[src/rtl/la_vrrsel6_pkg.sv]
// rtl/la_vrrsel6_pkg.sv - shared constants, state type and pointer helpers for la_vrrsel6
package la_vrrsel6_pkg;

  localparam int NREQ = 6;
  localparam int PTRW = 3;

  typedef enum logic {
    IDLE  = 1'b0,
    GRANT = 1'b1
  } state_t;

  // Mod-6 increment; 6 and 7 never occur but fold to 0 to stay in range.
  function automatic logic [PTRW-1:0] next_ptr(input logic [PTRW-1:0] p);
    return (p >= 3'd5) ? 3'd0 : p + 3'd1;
  endfunction

  function automatic logic [PTRW-1:0] onehot_idx(input logic [NREQ-1:0] oh);
    logic [PTRW-1:0] idx;
    idx = '0;
    for (int i = 0; i < NREQ; i++) begin
      if (oh[i]) idx = idx | PTRW'(i);
    end
    return idx;
  endfunction

endpackage

[src/rtl/la_rrpick6.sv]
// rtl/la_rrpick6.sv - combinational round-robin pick over six requesters
module la_rrpick6
  import la_vrrsel6_pkg::*;
(
  input  logic [NREQ-1:0] req,
  input  logic [PTRW-1:0] ptr,
  output logic [NREQ-1:0] pick,
  output logic [PTRW-1:0] idx
);

  logic            found;
  logic [PTRW-1:0] pos;

  // Scan ptr+1 .. ptr+6 (mod 6); the last granted requester is checked last.
  always_comb begin
    pick  = '0;
    idx   = '0;
    found = 1'b0;
    pos   = next_ptr(ptr);
    for (int i = 0; i < NREQ; i++) begin
      if (!found && req[pos]) begin
        found     = 1'b1;
        pick[pos] = 1'b1;
        idx       = pos;
      end
      pos = next_ptr(pos);
    end
  end

endmodule

[src/rtl/la_vrrsel6.sv]
// rtl/la_vrrsel6.sv - 6-way round-robin arbiter with registered one-hot selects; LA_VRRSEL6_LOCK_EN adds lock
module la_vrrsel6
  import la_vrrsel6_pkg::*;
#(
  parameter                  PROP     = "DEFAULT",
  parameter logic [PTRW-1:0] RESETPTR = 3'd5
)(
  input  logic            clk,
  input  logic            reset,
  input  logic [NREQ-1:0] req,
  output logic            valid,
  input  logic            ready,
  output logic            sel5,
  output logic            sel4,
  output logic            sel3,
  output logic            sel2,
  output logic            sel1,
  output logic            sel0,
  output logic [NREQ-1:0] ack
`ifdef LA_VRRSEL6_LOCK_EN
  ,
  input  logic            lock
`endif
);

  // PROP only steers cell selection in implementation flows.
  if (PROP != "DEFAULT") begin : g_prop
  end

  state_t          state, state_n;
  logic [NREQ-1:0] sel, sel_n;
  logic [PTRW-1:0] ptr, ptr_n;

  logic            accept;
  logic            hold;
  logic [PTRW-1:0] sel_idx;
  logic [NREQ-1:0] pick_req;
  logic [PTRW-1:0] pick_ptr;
  logic [NREQ-1:0] pick;
  logic [PTRW-1:0] pick_idx;

  assign accept  = (state == GRANT) && ready;
  assign sel_idx = onehot_idx(sel);

`ifdef LA_VRRSEL6_LOCK_EN
  assign hold = accept && lock;
`else
  assign hold = 1'b0;
`endif

  // On accept the grantee is masked and the scan starts after it, which is
  // the pointer value it is about to become.
  always_comb begin
    pick_req = req;
    pick_ptr = ptr;
    if (state == GRANT) begin
      pick_req = req & ~sel;
      pick_ptr = sel_idx;
    end
  end

  la_rrpick6 u_pick (
    .req  (pick_req),
    .ptr  (pick_ptr),
    .pick (pick),
    .idx  (pick_idx)
  );

  always_comb begin
    state_n = state;
    sel_n   = sel;
    ptr_n   = ptr;
    case (state)
      IDLE: begin
        if (|req) begin
          sel_n   = pick;
          state_n = GRANT;
        end
      end
      GRANT: begin
        if (accept && !hold) begin
          ptr_n = sel_idx;
          if (|pick_req) begin
            sel_n = pick;
          end else begin
            sel_n   = '0;
            state_n = IDLE;
          end
        end
      end
      default: begin
        sel_n   = '0;
        state_n = IDLE;
      end
    endcase
  end

  always_ff @(posedge clk) begin
    if (reset) begin
      state <= IDLE;
      sel   <= '0;
      ptr   <= RESETPTR;
    end else begin
      state <= state_n;
      sel   <= sel_n;
      ptr   <= ptr_n;
    end
  end

  // A reset edge discards the beat, so no ack is reported for it.
  assign ack   = (accept && !reset) ? sel : '0;
  assign valid = (state == GRANT);

  assign {sel5, sel4, sel3, sel2, sel1, sel0} = sel;

  logic unused_pick_idx;
  assign unused_pick_idx = ^pick_idx;

endmodule
[config.mk]
export PLATFORM = asap7
export DESIGN_NAME = la_vrrsel6
export DESIGN_NICKNAME = d
export VERILOG_FILES = /design/src/rtl/la_vrrsel6_pkg.sv /design/src/rtl/la_rrpick6.sv /design/src/rtl/la_vrrsel6.sv
export SDC_FILE = /design/constraint.sdc
export NUM_CORES = 1
export LEC_CHECK = 0
export BUFFER_PORTS_ARGS = -buffer_cell BUFx2_ASAP7_75t_R
export CORE_MARGIN = 1.2
export CORE_UTILIZATION = 63
export CORNER = BC
export DETAILED_ROUTE_END_ITERATION = 16
export HOLD_SLACK_MARGIN = 10.0
export PLACE_DENSITY = 0.95
export SLEW_MARGIN = 20
export SYNTH_ARGS = -nofsm -noshare
export SYNTH_HDL_FRONTEND = slang
export SYNTH_SLANG_ARGS = --single-unit
export TNS_END_PERCENT = 5
[constraint.sdc]
# times in ps, capacitances in fF
create_clock -name clk -period 580 [get_ports clk]
set_clock_uncertainty 20 [all_clocks]
set_input_delay 29 -clock clk [delete_from_list [all_inputs] [get_ports clk]]
set_output_delay 29 -clock clk [all_outputs]
set_load 0.5 [all_outputs]
# Word level (Yosys, flattened, before mapping)

Index checks and enable logic that the tools add are counted.
W data, S select, Z words.

$add $sub $neg: 6
Order comparisons: 18
Equality and inequality tests: 2
Muxes and demuxes: 57
Bitwise logic cells: 8
Reduce and logical (&&, ||, !) cells: 23

Operators with widths:

| operator              | number |
|---|---|
| $mux W6               | 11 |
| $or A6 B6 Y6          | 5 |
| $mux W3               | 9 |
| $lt A3 B4 Y1 const B  | 6 |
| $mux W1               | 21 |
| $add A3 B1 Y3 const B | 6 |
| $bmux W1 S3           | 6 |
| $demux W1 S3          | 6 |
| $ge A3 B1 Y1 const B  | 6 |
| $ge A3 B3 Y1 const B  | 6 |
| $logic_and A1 B1 Y1   | 13 |
| $pmux W6 S2           | 1 |
| $reduce_or A6 Y1      | 2 |
| $and A6 B6 Y6         | 1 |
| $logic_not A1 Y1      | 6 |
| $not A6 Y6            | 1 |
| $mux W2               | 2 |
| $reduce_and A2 Y1     | 2 |
| $ne A2 B1 Y1 const B  | 1 |
| $ne A2 B2 Y1 const B  | 1 |
| $pmux W1 S2           | 1 |
| $not A1 Y1            | 1 |

Flip-flop bits (word level): 10
Bits of input ports: 9
Output and inout port bits: 13
Word-level logic and storage cells: 117

# Logic depth before layout (Yosys ltp)

Gate-level depths: netlist of run 1.

Depth after elaboration: 29
Mapped depth: 12
Gate-level depth less buffers: 8

# By module

From an unflattened synthesis of run 1, not the netlist that was laid out.

Cells, all modules: 219
Area total of the unflattened synthesis: 24.057 um^2

Modules (own cells, without submodules):

| module     | times used | cells each | area each (um^2) | seq. area each (um^2) |
|---|---|---|---|---|
| la_rrpick6 | 1          | 150        | 15.280           | 0.000 |
| la_vrrsel6 | 1          | 69         | 8.777            | 2.916 |

# Worst setup path after synthesis of run 1

Ideal clock, no wire load.

Kind: register -> register
From: register state (netlist: valid)
To: register sel[2]
Data arrival time: 246.4 ps
Required time: 544.9 ps
Setup slack: 298.4 ps
Cell stages (with the launch flop): 12
Buffers on the path: 3
Period minus slack after synthesis: 281.6 ps
Cell sequence: DFFHQNx1 -> BUFx6f -> BUFx6f -> OA21x2 -> OA211x2 -> AO21x1 -> AO21x1 -> OAI22x1 -> AND3x2 -> BUFx6f -> AND3x1 -> OA31x2

Cells in the longest elaborated chain, start to end: 24
Elaborated cells between the ends (all ways): 98
Classes of those cells: 6 x add/sub; 18 x order compare; 2 x eq/ne; 47 x mux; 6 x bitwise; 19 x reduce/logical

RTL lines:

| element                                                | RTL line          | RTL |
|---|---|---|
| from (decl)                                            | la_vrrsel6.sv:30  | `state_t state, state_n;` |
| from (signal assigned)                                 | la_vrrsel6.sv:104 | `state <= state_n;` |
| branches (longest 24 deep; another with $add A3 B1 Y3) | --                |  |
| to (signal assigned)                                   | la_vrrsel6.sv:105 | `sel <= sel_n;` |
| to (decl)                                              | la_vrrsel6.sv:31  | `logic [NREQ-1:0] sel, sel_n;` |

Parallel ways; which one is timed is not known. The select of a mux whose other input is x is not followed.
A chain may end at the register's enable or synchronous reset.

# Worst setup path in the final report of run 1

From: register state (netlist: valid)
To: register sel[3]

Same word-level chain as after synthesis.

==> run summary, run 1 <==
SETUP PATH
--------------------------------------------------------------------------------------
Number of cells traversed by the worst register-to-register path                     8
Worst path slowest cell                                                   DFFHQNx1_ASAP7_75t_R
Maximum fanout count along the critical path                                        28
CP max stage delay                                                               98 ps
End of the worst register-to-register path                                      sel[3]
Critical path launch point type                                              flip-flop
Type of the setup path with the least slack                               flip-flop to flip-flop
Critical path data arrival time                                                 397 ps
Buf/Inv on CP                                                                        0
Critical path capture point type                                             flip-flop
Number of stages on the worst setup path                                             8
Dominant delay contributor by cell family on the critical path            compound AO/OA/AOI/OAI gates
Start point of the critical path                                                 valid
CP Data Required Time                                                           582 ps
Crit-path cells                                                           NAND2x1 > OAI21x1 > OA211x2 > AO21x1 > AOI21x1 > AND3x2 > AND3x1 > OA31x2
Destination of the critical timing path                                         sel[3]
Flop2flop setup slack                                                           185 ps
Reg-to-reg critical path startpoint                                              valid

CTS
--------------------------------------------------------------------------------------
Post-cts gate resize count                                                           0
Clock transition at path regs                                                    15 ps
Maximum buffer depth of the clock tree                                               2
Latest clock arrival within the worst-skew pair                                  29 ps
TritonCTS Buffers                                                                    3
CTS sink count                                                                      10
Clock tree root buffer cell                                               BUFx2_ASAP7_75t_R
CTS tree                                                                         built
Number of levels the H-tree was split into                                           1

SYNTH
--------------------------------------------------------------------------------------
Fraction of the mapped netlist area in simple logic gates                        28.9%
Main combinational cell family by area after synthesis                    compound AO/OA/AOI/OAI gates
Adder-cell area share of the yosys netlist                                          0%
Post-Syn Nets                                                                      203
Number of unique standard cell types used by synthesis                              27
Biggest area consumer among synthesized cells                             DFFHQNx1_ASAP7_75t_R
Post-synthesis register bit count                                                   10
Fraction of the yosys area taken by sequential cells                             12.9%
Netlist area before placement                                               22.7 sq um
Syn Inst Count                                                                     194
Synthesized area per cell                                                  0.117 sq um
Most repeated cell in the gate-level netlist after synthesis              AND3x1_ASAP7_75t_R
Top post-synthesis cells by count                                         23 x AND3x1_ASAP7_75t_R, 15 x AO21x1_ASAP7_75t_R, 14 x OA21x2_ASAP7_75t_R, 12 x OA211x2_ASAP7_75t_R
Count of synthesis-stage warnings from yosys                                         1
Most used flip-flop cell after synthesis                                  DFFHQNx1_ASAP7_75t_R
Fraction of registers with async set or reset after synthesis                       0%
Xor and xnor area share after synthesis                                             0%
Top-area cell type share of the netlist area                                     12.9%
Dominant cells by area after synthesis                                    DFFHQNx1_ASAP7_75t_R 13%, AND3x1_ASAP7_75t_R 8.9%, AO221x1_ASAP7_75t_R 7.1%
Post-synthesis compound-gate area fraction                                       47.7%

DETAILED ROUTING
--------------------------------------------------------------------------------------
Via count                                                                         2014
Post-detailed-route via-to-cell ratio                                             8.32
Number of antenna-violating nets in the routed design                                0
Total iterations of the first detailed-routing run                                   4
Final wirelength                                                                499 um
Wire length per cell after detailed routing                                    2.06 um
DRC violation count after routing                                                    0
Drt first-iter violations                                                           60

DIE
--------------------------------------------------------------------------------------
Core box area                                                               33.7 sq um
Initial Utilization                                                              67.3%
Die area                                                                    70.5 sq um
Die Height                                                                     8.40 um
Horizontal die dimension                                                       8.40 um
Top-level I/O count                                                                 22
Cell Rows                                                                           21

PWR
--------------------------------------------------------------------------------------
Cell area power density                                                   6770 nW/um^2
Maximum vdd ir drop                                                          0.00137 V
Pwr Total                                                                       161 uW
Total leakage power                                                          0.0131 uW

HOLD PATH
--------------------------------------------------------------------------------------
Source of the worst hold timing path                                             reset
Type of the tightest min-delay check                                      input pin to flip-flop

RUN STATUS
--------------------------------------------------------------------------------------
Result of the run                                                         complete, no violations

PLACE
--------------------------------------------------------------------------------------
Pre-CTS worst setup slack                                                       191 ps
Weighted congestion reported at the end of routability-driven placement          0.536
DP Area                                                                     23.4 sq um
Sum of net half-perimeters after detailed placement                             373 um
Count of buffers from port buffering                                                21

FINISH
--------------------------------------------------------------------------------------
FILL cells                                                                         170
Final standard cell area without fillers                                    23.8 sq um
Area added between synthesis and finish                                          5.02%
ANT cells                                                                            0
Share of layout cells above drive strength 1                                     37.5%
Nets@finish                                                                        210

STA
--------------------------------------------------------------------------------------
Slew Limit Headroom                                                              48.8%
Setup TNS                                                                         0 ps
Post-route clock period utilization                                              68.1%
Highest achievable clock rate                                                 2530 MHz
Slew at the pin closest to its max-slew limit                                   164 ps
Worst Hold Slack                                                               16.3 ps
Final setup fails                                                                    0
Crit path time final                                                            395 ps
Setup WS post-layout                                                            185 ps
Setup repair after global routing missed its margin                              false
Total count of hold-check failures in the final report                               0
Number of max-slew violations in the final report                                    0

GLOBAL ROUTING
--------------------------------------------------------------------------------------
Pin count of the biggest net entering global routing                                29
Global-route wire length before repair                                          807 um
M4 Usage GRT                                                                     1.19%
Global Route Usage Sum                                                           8.79%
M3 usage in global routing                                                       18.1%
Most congested layer reported by global routing                                     M2
Via count of the first global-routing pass                                        1746
M2 GRT Util                                                                      19.9%
Total global routing overflow                                                        0

RUN
--------------------------------------------------------------------------------------
Max-capacitance violation count                                                      0

==> area by class of cell <==
class                   instances  area (sq um)  area share (%)
clock buffers                   4         0.335            1.41
inverters                       8         0.350            1.47
multi-input cells             156          17.4            73.0
flip-flops and latches         10          2.92            12.2
well taps                      42          1.22            5.14
repair buffers                 22          1.60            6.74
==> per-stage QoR <==
step	utilization (%)	std cells
3_5_place_dp	69.5	237
2_1_floorplan	-	194
5_1_grt	70.7	242
6_report	70.7	242
4_1_cts	70.7	242
3_3_place_gp	69.5	237
==> tightest hold or removal path, stage by stage <==
cell and delay, ps:
BUFx2_ASAP7_75t_R 10, BUFx2_ASAP7_75t_R 21, AO21x1_ASAP7_75t_R 17
==> timing repair <==
action / 4_1_cts / 5_1_grt
hold endpoints to repair: 3 / 0
setup buffers: 0 / 0
hold buffers: 1 / 0
==> where the power goes <==
group	total [uW]	internal (uW)	switching, uW
registers	38.4	30.6	7.87
logic	102	45.5	56.8
clock network	20.4	11.1	9.36
total	161	87.1	74.1
==> metal layers <==
metal / wire length (um) / share of wire [%]
M4: 67 / 13
M2: 168 / 34
M5: 18 / 3.6
M3: 245 / 49
M6: 0 / 0
M7: 0 / 0
==> state kept, by name, indices dropped and copies added, names as in the netlist <==
register and flops:
ptr 3, valid 1, sel 6
==> worst min-delay path by stage <==
stage                     endpoint  slack, ps  cells after the start
after floorplan             ptr[2]         27                      2
after CTS                   ptr[0]         16                      3
after global placement      ptr[2]         30                      2
after global routing        ptr[0]         16                      3
final                       ptr[0]         16                      3
after detailed placement    ptr[2]         31                      2
==> cell families (layout without fill, tap and decap cells) <==
kind of cell / count (synthesis) / count (layout)
AO/OA/AOI/OAI: 86 / 86
flip-flops: 10 / 10
buffers and inverters: 28 / 34
AND/OR/NAND/NOR: 70 / 70
==> cells in the final DEF, fill, tap and decap left out, drive strengths merged <==
master   n
OR3      7
AO221   11
NAND2   10
NOR2     7
OA31     6
AOI22    2
OA22     2
AOI21   11
AND2     7
INV      8
AND4     4
AND3    24
OA211   12
OA21    14
DFFHQN  10
AO21    15
OAI22    1
OR4      6
AO211    3
OAI21    9
BUF     26
OR2      3
NAND3    2
No activity file was read; power rests on OpenSTA's default activity.
==> inputs of run 2 (changes only) <==
CORE_UTILIZATION = 53   (was 63)
PLACE_DENSITY = 0.87   (was 0.95)
clock period = 350 ps   (was 580 ps; I/O delays follow)
==> run summary, run 2 (same netlist as run 1, synthesis figures left out) <==
DIE
--------------------------------------------------------------------------------------
Initial Utilization                                                              56.3%
Cell Rows                                                                           23
Die area                                                                    79.9 sq um
Horizontal die dimension                                                       8.94 um
Die Height                                                                     8.94 um
Top-level I/O count                                                                 22
Core box area                                                               40.2 sq um

FINISH
--------------------------------------------------------------------------------------
FILL cells                                                                         228
ANT cells                                                                            0
Nets@finish                                                                        221
Most used cells in the layout excluding fill and tap cells                29 x BUFx2_ASAP7_75t_R, 23 x AND3x1_ASAP7_75t_R, 15 x AO21x1_ASAP7_75t_R
Largest Register                                                                   sel
Most common cell after layout, fill and taps aside                        BUFx2_ASAP7_75t_R
Area added between synthesis and finish                                          9.77%
Share of layout cells above drive strength 1                                     40.8%
Max FFs per register                                                                 6

CTS
--------------------------------------------------------------------------------------
Number of levels the H-tree was split into                                           1
Clock tree root buffer cell                                               BUFx2_ASAP7_75t_R
CTS tree                                                                         built
Maximum buffer depth of the clock tree                                               2
CTS sink count                                                                      10
TritonCTS Buffers                                                                    3
Clock transition at path regs                                                    16 ps
Post-cts gate resize count                                                           0
Latest clock arrival within the worst-skew pair                                  30 ps

SETUP PATH
--------------------------------------------------------------------------------------
Critical path data arrival time                                                 321 ps
Critical path launch point type                                              flip-flop
Maximum fanout count along the critical path                                        17
Type of the setup path with the least slack                               flip-flop to flip-flop
CP Data Required Time                                                           354 ps
Crit-path cells                                                           NAND3x2 > OAI21x1 > BUFx3 > NAND2x1 > AO21x1 > OAI22x1 > AND3x2 > AND3x1 > OA31x2
Dominant delay contributor by cell family on the critical path            compound AO/OA/AOI/OAI gates
CP max stage delay                                                               60 ps
Buf/Inv on CP                                                                        1
Worst path slowest cell                                                   DFFHQNx1_ASAP7_75t_R
Critical path capture point type                                             flip-flop

DETAILED ROUTING
--------------------------------------------------------------------------------------
Final wirelength                                                                489 um
Via count                                                                         1942
DRC violation count after routing                                                    0
M2 routed wirelength after detailed routing                                     176 um
Drt first-iter violations                                                           64
Number of antenna-violating nets in the routed design                                0
M3 layer wire length in the routed design                                       244 um
M4 wire length                                                                   60 um
Wire length per cell after detailed routing                                    1.90 um
Post-detailed-route via-to-cell ratio                                             7.56
Total iterations of the first detailed-routing run                                   3

STA
--------------------------------------------------------------------------------------
Total count of hold-check failures in the final report                               0
Setup TNS                                                                         0 ps
Slew Limit Headroom                                                              71.1%
Setup repair after global routing missed its margin                              false
Setup WS post-layout                                                           33.1 ps
Crit path time final                                                            317 ps
Number of max-slew violations in the final report                                    0
Highest achievable clock rate                                                 3160 MHz
Final setup fails                                                                    0
Slew at the pin closest to its max-slew limit                                  92.6 ps
Post-route clock period utilization                                              90.5%

PWR
--------------------------------------------------------------------------------------
Maximum vdd ir drop                                                          0.00256 V
Pwr Total                                                                       274 uW
Total leakage power                                                          0.0140 uW
Cell area power density                                                   11000 nW/um^2

GLOBAL ROUTING
--------------------------------------------------------------------------------------
Pin count of the biggest net entering global routing                                29
Global Route Usage Sum                                                           7.68%
Global-route wire length before repair                                          801 um
Via count of the first global-routing pass                                        1693
Total global routing overflow                                                        0

PLACE
--------------------------------------------------------------------------------------
Weighted congestion reported at the end of routability-driven placement          0.547
Pre-CTS worst setup slack                                                      31.9 ps
Count of buffers from port buffering                                                21
Sum of net half-perimeters after detailed placement                             367 um

RUN STATUS
--------------------------------------------------------------------------------------
Result of the run                                                         complete, no violations

HOLD PATH
--------------------------------------------------------------------------------------
Type of the tightest min-delay check                                      input pin to flip-flop

RUN
--------------------------------------------------------------------------------------
Max-capacitance violation count                                                      0

run 2: power breakdown:
part           internal, uW  switching (uW)  total, uW  leakage, uW
registers              50.6            8.36       59.0      0.00155
logic                  80.7            99.3        180       0.0122
clock network          18.3            16.3       34.6     0.000217
total                   150             124        274       0.0140
run 2: cell type report:
| class | count | area (sq um) | share of cell area (%) |
|---|---|---|---|
| Timing Repair Buffer | 33 | 2.57 | 10.3 |
| Multi-Input combinational cell | 156 | 17.4 | 69.8 |
| Clock buffer | 4 | 0.335 | 1.35 |
| Sequential cell | 10 | 2.92 | 11.7 |
| Tap cell | 46 | 1.34 | 5.39 |
| Inverter | 8 | 0.350 | 1.41 |
run 2: layer usage:
layer | vias to the layer above | global-route usage [%] | share of wire, %
M7 | - | 0 | 0
M6 | 0 | 0 | 0
M5 | 0 | 2.01 | 1.8
M4 | 10 | 0.782 | 12
M3 | 126 | 15.8 | 50
M2 | 1033 | 18.3 | 36
M1 | 773 | - | -
run 2: worst min-delay path, cell delays in order:
cell	delay, ps
BUFx2_ASAP7_75t_R	13
OR4x1_ASAP7_75t_R	29
AND3x1_ASAP7_75t_R	13
run 2: through the flow:
step	std cells	utilization [%]	cell area (sq um)	hold WS, ps
floorplan	194	-	22.7	21.6
global placement	248	60.1	24.2	25.0
detailed placement	248	60.1	24.2	25.6
CTS	257	61.8	24.9	10.1
global route	257	61.8	24.9	10.6
finish	257	61.8	24.9	10.1
run 2: path summary, 6_finish.rpt:
check | from | to | slack, ps | depth (start not counted)
hold reg to reg | ptr[2] | ptr[2] | 30 | 2
setup reg to reg | sel[3] | sel[3] | 33 | 9
setup / recovery | sel[3] | sel[3] | 33 | 9
hold / removal | req[1] | valid | 10 | 3
run 2: timing repair:
| action | 4_1_cts | 5_1_grt |
|---|---|---|
| hold buffers | 5 | 0 |
| hold endpoints to repair | 10 | 0 |
| setup buffers | 0 | 0 |
==> inputs of run 3 (changes only) <==
REMOVE_ABC_BUFFERS = 1   (was unset)
==> run summary, run 3 (same netlist as run 1, synthesis figures left out) <==
PLACE
--------------------------------------------------------------------------------------
Sum of net half-perimeters after detailed placement                             367 um
Post-Place Cells                                                                   247
Count of buffers from port buffering                                                21
Pre-CTS worst setup slack                                                      22.7 ps
Weighted congestion reported at the end of routability-driven placement          0.522

FINISH
--------------------------------------------------------------------------------------
Share of layout cells above drive strength 1                                     40.2%
Most used cells in the layout excluding fill and tap cells                28 x BUFx2_ASAP7_75t_R, 23 x AND3x1_ASAP7_75t_R, 15 x AO21x1_ASAP7_75t_R
Share of the core filled with cells                                              61.3%
ANT cells                                                                            0
Nets@finish                                                                        219
Most common cell after layout, fill and taps aside                        BUFx2_ASAP7_75t_R
Largest Register                                                                   sel
Area added between synthesis and finish                                          8.81%
Final non-filler cell total                                                        255
Max FFs per register                                                                 6

CTS
--------------------------------------------------------------------------------------
Post-cts gate resize count                                                           0
Clock transition at path regs                                                    15 ps
Number of levels the H-tree was split into                                           1
Clock tree root buffer cell                                               BUFx2_ASAP7_75t_R
Latest clock arrival within the worst-skew pair                                  29 ps
CTS sink count                                                                      10
Maximum buffer depth of the clock tree                                               2
TritonCTS Buffers                                                                    3
CTS tree                                                                         built

STA
--------------------------------------------------------------------------------------
Final setup fails                                                                    0
Highest achievable clock rate                                                 3040 MHz
Number of max-slew violations in the final report                                    0
Total count of hold-check failures in the final report                               0
Crit path time final                                                            328 ps
Setup TNS                                                                         0 ps
Setup WS post-layout                                                           21.5 ps
Slew at the pin closest to its max-slew limit                                  84.4 ps
Slew Limit Headroom                                                              73.6%
Post-route clock period utilization                                              93.8%
Setup repair after global routing missed its margin                              false

SETUP PATH
--------------------------------------------------------------------------------------
CP Data Required Time                                                           352 ps
Critical path launch point type                                              flip-flop
Type of the setup path with the least slack                               flip-flop to flip-flop
Maximum fanout count along the critical path                                        22
Critical path data arrival time                                                 330 ps
End of the worst register-to-register path                                      sel[3]
Reg-to-reg critical path startpoint                                              valid
Start point of the critical path                                                 valid
Number of cells traversed by the worst register-to-register path                     9
Flop2flop setup slack                                                            22 ps
Critical path capture point type                                             flip-flop

DETAILED ROUTING
--------------------------------------------------------------------------------------
Number of antenna-violating nets in the routed design                                0
DRC violation count after routing                                                    0
Total iterations of the first detailed-routing run                                   4
Post-detailed-route via-to-cell ratio                                             7.74
Drt first-iter violations                                                          101
Via count                                                                         1974
Wire length per cell after detailed routing                                    1.93 um
Final wirelength                                                                493 um

HOLD PATH
--------------------------------------------------------------------------------------
Source of the worst hold timing path                                            req[0]
Type of the tightest min-delay check                                      input pin to flip-flop
Hold Path Depth                                                                      3
Endpoint, Worst Hold                                                             valid

DIE
--------------------------------------------------------------------------------------
Top-level I/O count                                                                 22
Horizontal die dimension                                                       8.94 um
Core box area                                                               40.2 sq um
Initial Utilization                                                              56.3%
Die Height                                                                     8.94 um
Cell Rows                                                                           23
Die area                                                                    79.9 sq um

PWR
--------------------------------------------------------------------------------------
Maximum vdd ir drop                                                          0.00267 V
Cell area power density                                                   11000 nW/um^2
Total leakage power                                                          0.0138 uW

GLOBAL ROUTING
--------------------------------------------------------------------------------------
Global Route Usage Sum                                                           7.62%
Pin count of the biggest net entering global routing                                23
Total global routing overflow                                                        0
Global-route wire length before repair                                          806 um
Via count of the first global-routing pass                                        1683

RUN STATUS
--------------------------------------------------------------------------------------
Result of the run                                                         complete, no violations

RUN
--------------------------------------------------------------------------------------
Max-capacitance violation count                                                      0

## run 3: area by class of cell
class	instances	area, sq um
tap	46	1.34
multi-input combinational	156	17.4
sequential	10	2.92
timing repair buffer	31	2.35
clock buffer	4	0.335
inverter	8	0.350
fill	223	15.6
## run 3: stage by stage
step	instance area [sq um]	power (uW)	hold slack, ps
6_report	24.7	271	11.2
5_1_grt	24.7	281	11.8
4_1_cts	24.7	270	10.9
3_5_place_dp	24.0	236	25.5
3_3_place_gp	24.0	235	25.5
2_1_floorplan	20.6	207	-0.523
## run 3: how the worst max path moves through the flow
stage | endpoint | slack (ps) | depth (start not counted)
6_report | sel[3] | 22 | 9
4_1_cts | sel[3] | 26 | 9
2_1_floorplan | sel[3] | -15 | 8
3_5_place_dp | sel[3] | 23 | 9
5_1_grt | sel[3] | 13 | 9
3_3_place_gp | sel[3] | 25 | 9
## run 3: worst max-delay path: stages, from the launching register on
cell and delay, ps:
DFFHQNx1_ASAP7_75t_R 58, BUFx3_ASAP7_75t_R 37, OA21x2_ASAP7_75t_R 31, OA211x2_ASAP7_75t_R 30, AO21x1_ASAP7_75t_R 18, AOI22x1_ASAP7_75t_R 13, OA211x2_ASAP7_75t_R 30, AND3x2_ASAP7_75t_R 35
AND3x1_ASAP7_75t_R 22, OA31x2_ASAP7_75t_R 21
## run 3: timing repair
| item | in CTS | in global routing |
|---|---|---|
| endpoints found under the hold margin | 10 | 0 |
| hold buffers | 4 | 0 |
| setup buffers | 0 | 0 |
| setup endpoints to repair | 0 | 0 |
## run 3: where the power goes
part | internal (uW) | switching [uW]
sequential | 50.6 | 8.84
clock | 18.3 | 15.1
combinational | 79.1 | 99.2
## run 3: layer usage
metal	GRT usage, %	up-vias	wire (um)
M6	0	0	0
M3	15.0	171	231
M4	0.626	6	68
M5	1.58	0	7
M1	-	769	-
M7	0	-	0
M2	19.5	1028	185
